--- src/rtl/scan_line_packer.sv ---
// Scan-line packer: frames each requested line as SYNC_BYTE, line-count header and
// LINE_LEN source samples into a first-word-fall-through byte FIFO.
// Optional macro SCAN_LINE_PACKER_CHECKSUM_EN appends an 8-bit sum trailer per line.
module scan_line_packer #(
  parameter int         LINE_LEN  = 64,
  parameter int         DEPTH     = 16,
  parameter logic [7:0] SYNC_BYTE = 8'hA5
) (
  input  logic       CLK,
  input  logic       nCLR,
  input  logic       LINE_START,
  input  logic [7:0] D,
  output logic       nEN,
  output logic [7:0] OUT_DATA,
  output logic       OUT_VALID,
  input  logic       OUT_READY,
  output logic       BUSY,
  output logic [7:0] LINE_CNT
);

  localparam int          AW       = $clog2(DEPTH);
  localparam logic [AW:0] FULL_OCC = (AW+1)'(DEPTH);
  localparam logic [AW:0] OCC_ONE  = (AW+1)'(1);
  localparam logic [AW-1:0] PTR_ONE = AW'(1);
  localparam logic [7:0]  LAST_IDX = 8'(LINE_LEN - 1);

  localparam logic [2:0] S_IDLE    = 3'd0;
  localparam logic [2:0] S_SYNC    = 3'd1;
  localparam logic [2:0] S_HDR     = 3'd2;
  localparam logic [2:0] S_CAPTURE = 3'd3;
`ifdef SCAN_LINE_PACKER_CHECKSUM_EN
  localparam logic [2:0] S_CSUM    = 3'd4;

  function automatic logic [7:0] csum_add(input logic [7:0] acc, input logic [7:0] smp);
    return acc + smp;
  endfunction
`endif

  logic [2:0]    state_q, state_d;
  logic [AW:0]   occ_q, occ_d;
  logic [AW-1:0] wr_ptr_q, wr_ptr_d;
  logic [AW-1:0] rd_ptr_q, rd_ptr_d;
  logic [7:0]    samp_q, samp_d;
  logic [7:0]    line_cnt_q, line_cnt_d;
  logic [7:0]    mem_q [DEPTH];
`ifdef SCAN_LINE_PACKER_CHECKSUM_EN
  logic [7:0]    sum_q, sum_d;
`endif

  logic       full;
  logic       pop;
  logic       push;
  logic       src_take;
  logic [7:0] push_byte;

  // Fullness is judged on the registered occupancy, so a same-cycle pop never frees a slot.
  always_comb begin
    full       = (occ_q == FULL_OCC);
    pop        = (occ_q != '0) && OUT_READY;
    push       = 1'b0;
    push_byte  = 8'h00;
    src_take   = 1'b0;
    state_d    = state_q;
    samp_d     = samp_q;
    line_cnt_d = line_cnt_q;
`ifdef SCAN_LINE_PACKER_CHECKSUM_EN
    sum_d      = sum_q;
`endif
    case (state_q)
      S_IDLE: begin
        if (LINE_START) state_d = S_SYNC;
      end
      S_SYNC: begin
        if (!full) begin
          push      = 1'b1;
          push_byte = SYNC_BYTE;
          state_d   = S_HDR;
        end
      end
      S_HDR: begin
        if (!full) begin
          push      = 1'b1;
          push_byte = line_cnt_q;
          state_d   = S_CAPTURE;
`ifdef SCAN_LINE_PACKER_CHECKSUM_EN
          sum_d     = 8'h00;
`endif
        end
      end
      S_CAPTURE: begin
        if (!full) begin
          push      = 1'b1;
          push_byte = D;
          src_take  = 1'b1;
`ifdef SCAN_LINE_PACKER_CHECKSUM_EN
          sum_d     = csum_add(sum_q, D);
`endif
          if (samp_q == LAST_IDX) begin
            samp_d     = 8'h00;
`ifdef SCAN_LINE_PACKER_CHECKSUM_EN
            state_d    = S_CSUM;
`else
            state_d    = S_IDLE;
            line_cnt_d = line_cnt_q + 8'd1;
`endif
          end else begin
            samp_d = samp_q + 8'd1;
          end
        end
      end
`ifdef SCAN_LINE_PACKER_CHECKSUM_EN
      S_CSUM: begin
        if (!full) begin
          push       = 1'b1;
          push_byte  = sum_q;
          state_d    = S_IDLE;
          line_cnt_d = line_cnt_q + 8'd1;
        end
      end
`endif
      default: state_d = S_IDLE;
    endcase

    case ({push, pop})
      2'b10:   occ_d = occ_q + OCC_ONE;
      2'b01:   occ_d = occ_q - OCC_ONE;
      default: occ_d = occ_q;
    endcase
    wr_ptr_d = push ? (wr_ptr_q + PTR_ONE) : wr_ptr_q;
    rd_ptr_d = pop  ? (rd_ptr_q + PTR_ONE) : rd_ptr_q;
  end

  always_ff @(posedge CLK) begin
    if (!nCLR) begin
      state_q    <= S_IDLE;
      occ_q      <= '0;
      wr_ptr_q   <= '0;
      rd_ptr_q   <= '0;
      samp_q     <= 8'h00;
      line_cnt_q <= 8'h00;
    end else begin
      state_q    <= state_d;
      occ_q      <= occ_d;
      wr_ptr_q   <= wr_ptr_d;
      rd_ptr_q   <= rd_ptr_d;
      samp_q     <= samp_d;
      line_cnt_q <= line_cnt_d;
    end
  end

  // Storage and running sum carry no reset; occupancy alone decides what is valid.
  always_ff @(posedge CLK) begin
    if (push) mem_q[wr_ptr_q] <= push_byte;
`ifdef SCAN_LINE_PACKER_CHECKSUM_EN
    sum_q <= sum_d;
`endif
  end

  assign nEN       = !(src_take && nCLR);
  assign OUT_VALID = nCLR && (occ_q != '0);
  assign OUT_DATA  = OUT_VALID ? mem_q[rd_ptr_q] : 8'h00;
  assign BUSY      = nCLR && (state_q != S_IDLE);
  assign LINE_CNT  = line_cnt_q;

endmodule

--- config.mk ---
export PLATFORM = asap7
export DESIGN_NAME = scan_line_packer
export DESIGN_NICKNAME = d
export VERILOG_FILES = /design/src/rtl/scan_line_packer.sv
export SDC_FILE = /design/constraint.sdc
export NUM_CORES = 1
export LEC_CHECK = 0
export ABC_AREA = 0
export BUFFER_PORTS_ARGS = -buffer_cell BUFx2_ASAP7_75t_R
export CAP_MARGIN = 20
export CORE_ASPECT_RATIO = 0.7
export CORE_MARGIN = 0.5
export CORE_UTILIZATION = 25
export CORNER = BC
export CTS_CLUSTER_SIZE = 25
export DETAILED_ROUTE_END_ITERATION = 16
export PLACE_DENSITY = 0.41
export RECOVER_POWER = 50
export SYNTH_ARGS = -nofsm -noshare
export SYNTH_HDL_FRONTEND = slang
export SYNTH_SLANG_ARGS = --single-unit
--- constraint.sdc ---
# times in ps, capacitances in fF
create_clock -name CLK -period 941 [get_ports CLK]
set_clock_uncertainty 20 [all_clocks]
set_input_delay 94.1 -clock CLK [delete_from_list [all_inputs] [get_ports CLK]]
set_output_delay 94.1 -clock CLK [all_outputs]
set_load 5 [all_outputs]
==> impl_metrics.csv, run 1 <==
group,metric,value,unit
sta,tightest_slew,203.1,ps
clocking,cts_buffer_depth,2,
sta,fin_crit_sh,47.60,%
floorplan,core_area,457.1,sq um
logic_synthesis,synth_async_sr_flop_share,0,%
floorplan,die_area,507.7,sq um
finish,layoutNonFillerInstCount,1064,
hold_path,min-delay-start,"mem_q[7][3]",
logic_synthesis,synth_area_per_cell,0.1276,sq um
placement,routabilityCongestion,0.5430,
logic_synthesis,synthTopCellsByCount,"DFFHQNx1, NAND2x1, INVx1, NOR2x1, AO21x1",
setup_path,required,827,ps
sta,setup_viol,0,
setup_path,startpoint_type,"flop",
logic_synthesis,syn_inst,907,
logic_synthesis,synth_top_area_cell,"DFFHQNx1",
clocking,cts_tree,"done",
placement,port_buffers,30,
flow_run,maxCapViolations,0,
placement,dp_cells,1033,
sta,fin_hold_ws,25.53,ps
clocking,cts.htree.levels,4,
grt,grt_overflow_total,0,
setup_path,rr_worst_depth,10,
clocking,ctsResizeCount,0,
sta,fin_setup_tns,0,ps
clocking,clkLatencyLatePin,61,ps
grt,global_route.usage.total,6.674,%
logic_synthesis,synth.distinct_cells,36,
logic_synthesis,ys_warn_count,1,
logic_synthesis,netlist.area_leader.share,41.06,%
hold_path,holdPathStages,2,
setup_path,reg2reg_to,"occ_q[3]",
sta,min_period,447.9,ps
floorplan,num_rows,66,
logic_synthesis,synthTopCellsByArea,"DFFHQNx1, NAND2x1, OA211x2",
setup_path,reg2reg_setup_slack,607,ps
detailed_routing,drtPass1Iterations,3,
clocking,cts_num_sinks,163,
floorplan,start_util,25.32,%
floorplan,dieHeight,19.00,um
placement,dp_hpwl,1.805,mm
detailed_routing,ant_nets,0,
run_status,status,"complete, no violations",
finish,antennaDiodeCount,0,
setup_path,r2r_start,"occ_q[3]",
placement,dpl_cell_area,116.6,sq um
floorplan,ios,31,
logic_synthesis,synthesis.nets,921,
detailed_routing,drcViolationCount,0,
detailed_routing,vias_per_cell,7.234,
sta,fmax,2233,MHz
detailed_routing,post_drt_wl_per_cell,2.596,um
logic_synthesis,synth_most_common_cell,"DFFHQNx1",
finish,final_area,123.3,sq um
logic_synthesis,netlist_area,115.8,sq um
setup_path,cp_data_arrival_time,334,ps
grt,grt_start_max_net_pins,69,
detailed_routing,drtIter0Drc,176,
clocking,clkTransAtPathRegs,10,ps
hold_path,min_path_type,"reg2reg",
sta,drv_slew,0,
setup_path,end_kind,"primary output",
logic_synthesis,synth_ff_type,"DFFHQNx1",
clocking,cts_hold_buf,0,
detailed_routing,drt_wl_total,2.762,mm
floorplan,die_w,26.72,um
hold_path,min_to,"mem_q[7][3]",
grt,grt_pass1_vias,6444,
grt,grt_pass1_wl,4.018,mm
finish,nets,900,
clocking,cts_setup_buffers,0,
power,p_leak,81.43,nW
power,cellPowerDensity,7074,nW/um^2
detailed_routing,dr_total_vias,7697,
sta,finalHoldViolCount,0,
finish,syn_to_final_growth,6.511,%
finish,drive_gt1_share,27.73,%
logic_synthesis,postSynthRegisterBits,163,
setup_path,cp_max_fo,64,
setup_path,critPathKind,"reg2out",
sta,slew-limit-headroom,36.55,%
clocking,cts_root_buf,"BUFx8",
logic_synthesis,seq_area_frac_synth,41.06,%
sta,rsz0062_at_grt,"no",
clocking,cts_buffers,17,
power,ir_drop,0.001962,V
[final cells by class]
class                      instances  area [sq um]
multi-input combinational        581         57.01
tap                              166         4.841
clock inverter                     6        0.4811
fill                            2154         333.8
clock buffer                      25         6.663
inverter                          89         3.907
timing repair buffer              34         2.829
sequential                       163         47.56
[worst max path at each step]
stage                     startpoint     endpoint  slack (ps)  cells past startpoint
after detailed placement        nCLR  OUT_DATA[0]         564                      5
final                           flop  OUT_DATA[2]         493                      5
after CTS                       flop  OUT_DATA[1]         507                      5
after global routing            flop  OUT_DATA[1]         485                      5
after floorplan             occ_q[3]     occ_q[3]         632                     11
after global placement          nCLR  OUT_DATA[0]         567                      5
[sequential cells by signal (all words and copies together), names as in the netlist, named ones only]
| name | flops |
|---|---|
| state_q | 2 |
| rd_ptr_q | 4 |
| mem_q | 128 |
| samp_q | 8 |
| wr_ptr_q | 4 |
| LINE_CNT | 8 |
| occ_q | 5 |
[cell usage in the layout (no fill, tap or decap), drive strengths merged]
master,netlist,routed
OR5,10,10
OR4,10,10
AOI21,6,6
OA33,8,8
BUF,74,59
AO32,1,1
AND5,3,3
AND2,25,25
OR3,25,25
DFFHQN,163,163
OR2,7,7
AOI211,2,2
XNOR2,7,7
OA211,70,70
INV,89,95
AO21,94,94
OAI21,17,17
FA,2,2
AND3,18,18
OA21,47,47
NAND2,119,119
XOR2,4,4
NOR2,87,87
AND4,19,19
[power breakdown]
group	total (mW)	leakage (nW)	switching (mW)	internal, mW
registers	0.334	26.9	0.0293	0.304
clock network	0.321	6.93	0.118	0.203
logic	0.217	47.6	0.115	0.102
total	0.872	81.4	0.263	0.609
[metrics by stage]
stage / utilization, % / power (mW) / setup slack, ps
6_report: 26.97 / 0.8721 / 493.1
5_1_grt: 26.97 / 0.8965 / 485.1
4_1_cts: 27.07 / 0.8778 / 506.7
3_5_place_dp: 25.51 / 0.5584 / 564.2
3_3_place_gp: 25.41 / 0.5559 / 566.8
2_1_floorplan: - / 0.5320 / 632.1
[per-layer routing]
metal  routed length, um  track usage [%]
M2                  1477            19.35
M3                  1103            10.49
M4                   130            1.545
M5                    51            1.672
M6                     0                0
M7                     0                0
[cells by family after synthesis]
| group | Yosys count | share of synthesized area [%] |
|---|---|---|
| simple gates | 323 | 25.56 |
| xor+xnor | 11 | 1.537 |
| compound gates | 245 | 22.19 |
| buf+inv | 163 | 9.296 |
| fa+ha+maj | 2 | 0.3527 |
| flops | 163 | 41.06 |
[worst max-delay path, cell delays in order (launching register included)]
cell and delay, ps:
DFFHQNx2 61, BUFx3 41, OA211x2 54, OR3x1 25
AND4x1 17, BUFx2 20
(Power assumes the default switching activity.)
==> inputs of run 2 (changes only) <==
==> constraint.sdc (replaced) <==
# times in ps, capacitances in fF
create_clock -name CLK -period 460 [get_ports CLK]
set_clock_uncertainty 20 [all_clocks]
set_input_delay 46 -clock CLK [delete_from_list [all_inputs] [get_ports CLK]]
set_output_delay 46 -clock CLK [all_outputs]
set_load 5 [all_outputs]
==> run 2 against run 1 <==
  * Critical path depth did not move
  * Register-to-register slack got worse by 480 ps
  * Hold slack got worse by 16 ps
  * Largest cell class unchanged
  * Power rose by 110%
  * Largest power group is now the clock network
  * Setup slack got worse by 400 ps
  * Count of clock-buffer cells in the layout did not move
  * Sequential share of layout area fell by 0.29 points
  * Clock power rose by 110%
  * Combinational power rose by 110%
  * Core utilization rose by 0.20 points
  * Wire length fell by 5.4%
  * Sequential cell count did not move
==> impl_metrics.csv, run 2 (synthesis gave the netlist of run 1 again) <==
group,metric,value,unit
clocking,cts_hold_buf,1,
clocking,clkLatencyLatePin,60,ps
floorplan,dieHeight,19.00,um
floorplan,die_area,507.7,sq um
placement,routabilityCongestion,0.5269,
grt,grt_pass1_vias,6681,
sta,min_period,371.5,ps
clocking,ctsResizeCount,0,
grt,global_route.usage.total,6.327,%
finish,layoutNonFillerInstCount,1067,
detailed_routing,drtIter0Drc,163,
floorplan,num_rows,66,
finish,drive_gt1_share,27.97,%
detailed_routing,drcViolationCount,0,
finish,syn_to_final_growth,7.318,%
floorplan,die_w,26.72,um
finish,nets,902,
clocking,cts_num_sinks,163,
clocking,cts_buffers,17,
detailed_routing,drtPass1Iterations,4,
finish,antennaDiodeCount,0,
power,ir_drop,0.004821,V
sta,fin_hold_ws,9.749,ps
detailed_routing,dr_wl_m4,89,um
placement,dp_hpwl,1.668,mm
clocking,cts_tree,"done",
clocking,cts_buffer_depth,2,
finish,post-route-util,27.18,%
floorplan,start_util,25.32,%
finish,final_area,124.2,sq um
setup_path,required,394,ps
clocking,clkTransAtPathRegs,11,ps
flow_run,maxCapViolations,0,
run_status,status,"complete, no violations",
power,p_leak,82.38,nW
grt,grt_start_max_net_pins,81,
finish,layout_commonest_cell,"DFFHQNx1",
hold_path,min_path_type,"in2reg",
placement,dp_cells,1034,
sta,rsz0062_at_grt,"no",
detailed_routing,dr_total_vias,7517,
setup_path,cp_max_fo,48,
setup_path,critPathKind,"reg2out",
detailed_routing,drt_wl_total,2.614,mm
sta,fin_setup_tns,0,ps
sta,drv_slew,0,
floorplan,ios,31,
placement,dpl_cell_area,116.9,sq um
placement,port_buffers,30,
grt,grt_overflow_total,0,
sta,tightest_slew,128.0,ps
sta,fin_crit_sh,80.75,%
sta,setup_viol,0,
setup_path,cp_data_arrival_time,305,ps
clocking,cts.htree.levels,4,
grt,grt_pass1_wl,3.884,mm
detailed_routing,vias_per_cell,7.045,
detailed_routing,dr_wl_m3,1.110,mm
clocking,cts_setup_buffers,0,
detailed_routing,ant_nets,0,
finish,largest-register,"mem_q",
detailed_routing,post_drt_wl_per_cell,2.450,um
finish,largest_reg_flops,128,
clocking,cts_root_buf,"BUFx8",
power,cellPowerDensity,14530,nW/um^2
sta,slew-limit-headroom,60.01,%
setup_path,end_kind,"primary output",
setup_path,startpoint_type,"flop",
sta,finalHoldViolCount,0,
detailed_routing,wl_m2,1.375,mm
finish,final_cell_mix,"DFFHQNx1, NAND2x1, INVx1",
sta,fmax,2692,MHz
floorplan,core_area,457.1,sq um
==> run 2: cell type report <==
class | count | area, sq um
inverters | 89 | 3.907
clock buffers | 25 | 6.867
repair buffers | 36 | 3.164
flip-flops and latches | 163 | 47.56
multi-input cells | 581 | 57.01
fillers | 2102 | 332.9
well taps | 166 | 4.841
clock inverters | 7 | 0.8748
==> run 2: critical path: stages (launching register included) <==
cell and delay, ps:
DFFHQNx2 67, BUFx6f 30, OA211x2 53, OR3x1 23, AND4x1 15, BUFx2 20
==> run 2: metal layers <==
metal / vias up / track usage [%] / part of all wire (%)
M1: 3009 / - / -
M4: 37 / 1.606 / 3.4
M6: 0 / 0 / 0
M3: 217 / 10.90 / 42
M7: - / 0 / 0
M5: 0 / 1.213 / 1.5
M2: 4254 / 17.38 / 53
==> run 2: power breakdown <==
part	switching [mW]	leakage (nW)	internal (mW)
clock network	0.251	7.33	0.433
logic	0.243	48.2	0.204
registers	0.0522	26.9	0.622
==> run 2: final timing paths <==
kind                                     to  slack [ps]  cells after the start   startpoint
worst max-delay path            OUT_DATA[1]          89                      5         flop
worst min-delay path             state_q[0]          10                      4   LINE_START
worst max register to register     occ_q[3]         126                     10   state_q[1]
worst min register to register  mem_q[6][3]          25                      2  mem_q[6][3]
==> run 2: per-stage QoR <==
stage / total power, mW / setup WS, ps
final: 1.805 / 88.54
after global routing: 1.860 / 84.41
after CTS: 1.823 / 97.18
after detailed placement: 1.143 / 128.4
after global placement: 1.138 / 130.8
after floorplan: 1.088 / 151.1
==> inputs of run 3 (changes only) <==
==> constraint.sdc (replaced) <==
# times in ps, capacitances in fF
create_clock -name CLK -period 345 [get_ports CLK]
set_clock_uncertainty 20 [all_clocks]
set_input_delay 34.5 -clock CLK [delete_from_list [all_inputs] [get_ports CLK]]
set_output_delay 34.5 -clock CLK [all_outputs]
set_load 5 [all_outputs]
==> run 3 against run 2 <==
  * Core utilization up 0.23 points
  * Largest power group unchanged
  * Critical path depth grew 1
  * Register-to-register slack got worse by 110 ps
  * Critical path type unchanged
  * Highest routed layer unchanged
==> impl_metrics.csv, run 3 (synthesis gave the netlist of run 1 again) <==
group,metric,value,unit
run_status,status,"complete, no violations",
finish,drive_gt1_share,28.88,%
finish,antennaDiodeCount,0,
power,intPower,1.737,mW
finish,layout_commonest_cell,"DFFHQNx1",
detailed_routing,drtPass1Iterations,4,
power,p_sw_share,29.67,%
power,power_frac_comb,24.4,%
finish,fillers,2137,
floorplan,core_area,457.1,sq um
clocking,cts_tree,"done",
finish,final_cell_mix,"DFFHQNx1, NAND2x1, INVx1",
detailed_routing,vias_per_cell,7.046,
sta,slew-limit-headroom,62.04,%
detailed_routing,post_drt_wl_per_cell,2.354,um
detailed_routing,dr_total_vias,7610,
clocking,cts_buffers,17,
finish,multi_input_area,56.99,sq um
finish,area.sequential,47.56,sq um
placement,dp_cells,1042,
sta,min_period,333.4,ps
power,pwr-share-seq,36.2,%
detailed_routing,drcViolationCount,0,
sta,fin_ws,11.62,ps
clocking,cts_setup_buffers,0,
sta,fmax,3000,MHz
floorplan,ios,31,
detailed_routing,ant_nets,0,
grt,grt_start_max_net_pins,46,
detailed_routing,wl_m2,1.307,mm
sta,rsz0062_at_grt,"no",
grt,grt_pass1_vias,6755,
clocking,cts.htree.levels,4,
grt,grt_pass1_wl,3.847,mm
floorplan,die_w,26.72,um
clocking,cts_buffer_depth,2,
sta,tightest_slew,121.5,ps
finish,nets,916,
detailed_routing,dr_wl_m4,86,um
grt,global_route.usage.total,6.234,%
detailed_routing,dr_wl_m3,1.106,mm
clocking,clkTransAtPathRegs,10,ps
placement,dp_hpwl,1.678,mm
clocking,clkLatencyLatePin,61,ps
power,cellPowerDensity,19720,nW/um^2
power,switching_power,732.9,uW
sta,fin_setup_tns,0,ps
detailed_routing,drt_wl_total,2.542,mm
clocking,cts_num_sinks,163,
power,p_leak,83.45,nW
placement,port_buffers,30,
power,ir_drop,0.005652,V
setup_path,startpoint_type,"flop",
detailed_routing,drtIter0Drc,186,
setup_path,critPathKind,"reg2out",
clocking,cts_root_buf,"BUFx8",
floorplan,dieHeight,19.00,um
setup_path,cp_max_fo,31,
finish,largest-register,"mem_q",
setup_path,cp_data_arrival_time,279,ps
placement,pre_cts_ws,26.22,ps
power,clockPowerShare,39.4,%
setup_path,end_kind,"primary output",
finish,syn_to_final_growth,8.238,%
grt,grt_overflow_total,0,
floorplan,start_util,25.32,%
sta,fin_crit_sh,96.63,%
finish,largest_reg_flops,128,
finish,post-route-util,27.41,%
sta,finalHoldViolCount,0,
detailed_routing,topRoutingLayerUsed,"M5",
sta,drv_slew,0,
setup_path,required,291,ps
floorplan,die_area,507.7,sq um
sta,setup_viol,0,
finish,layoutNonFillerInstCount,1080,
flow_run,maxCapViolations,0,
hold_path,min_path_type,"in2reg",
placement,routabilityCongestion,0.5281,
floorplan,num_rows,66,
==> run 3: repair_timing <==
action,CTS,global route
hold buffers,7,0
setup endpoints to repair,0,1
endpoints found under the hold margin,10,0
gates resized for setup,0,2
==> run 3: routing by layer <==
metal	global-route usage [%]	vias up
M5	1.466	0
M3	10.91	204
M6	0	0
M1	-	3035
M2	16.79	4321
M4	1.461	50
M7	0	-
==> run 3: critical path: stages, from the launching register on <==
cell and delay [ps]:
DFFHQNx2 57, BUFx3 39, NAND2x1 19, OA211x2 22, OA33x2 22, AND4x1 24
BUFx2 21
==> run 3: layout make-up <==
type                            instances  area share, %
Multi-Input combinational cell        581          45.49
Sequential cell                       163          37.96
Clock buffer                           24          5.970
Tap cell                              166          3.864
Inverter                               89          3.119
Timing Repair Buffer                   50          3.107
Clock inverter                          7         0.4888
==> run 3: path summary, 6_finish.rpt <==
| check | depth (start not counted) | from | end | slack (ps) |
|---|---|---|---|---|
| setup / recovery | 6 | flop | OUT_DATA[7] | 12 |
| hold / removal | 5 | LINE_START | state_q[0] | 8 |
| setup reg to reg | 10 | occ_q[2] | occ_q[3] | 17 |
| hold reg to reg | 2 | samp_q[7] | samp_q[6] | 23 |
==> run 3: through the flow <==
step	total power [mW]	instance area [sq um]	hold slack, ps
2_1_floorplan	1.451	115.8	18.92
3_3_place_gp	1.528	117.2	24.75
3_5_place_dp	1.526	117.2	24.54
4_1_cts	2.496	125.8	2.967
5_1_grt	2.547	125.3	5.621
6_report	2.470	125.3	8.312
==> run 3: power by group through the flow <==
stage | registers, mW | clock network (mW) | logic [mW]
after floorplan | 0.897 | 0 | 0.553
after global placement | 0.917 | 0 | 0.611
after detailed placement | 0.916 | 0 | 0.610
after CTS | 0.895 | 0.988 | 0.614
after global routing | 0.897 | 1.01 | 0.637
final | 0.893 | 0.974 | 0.603
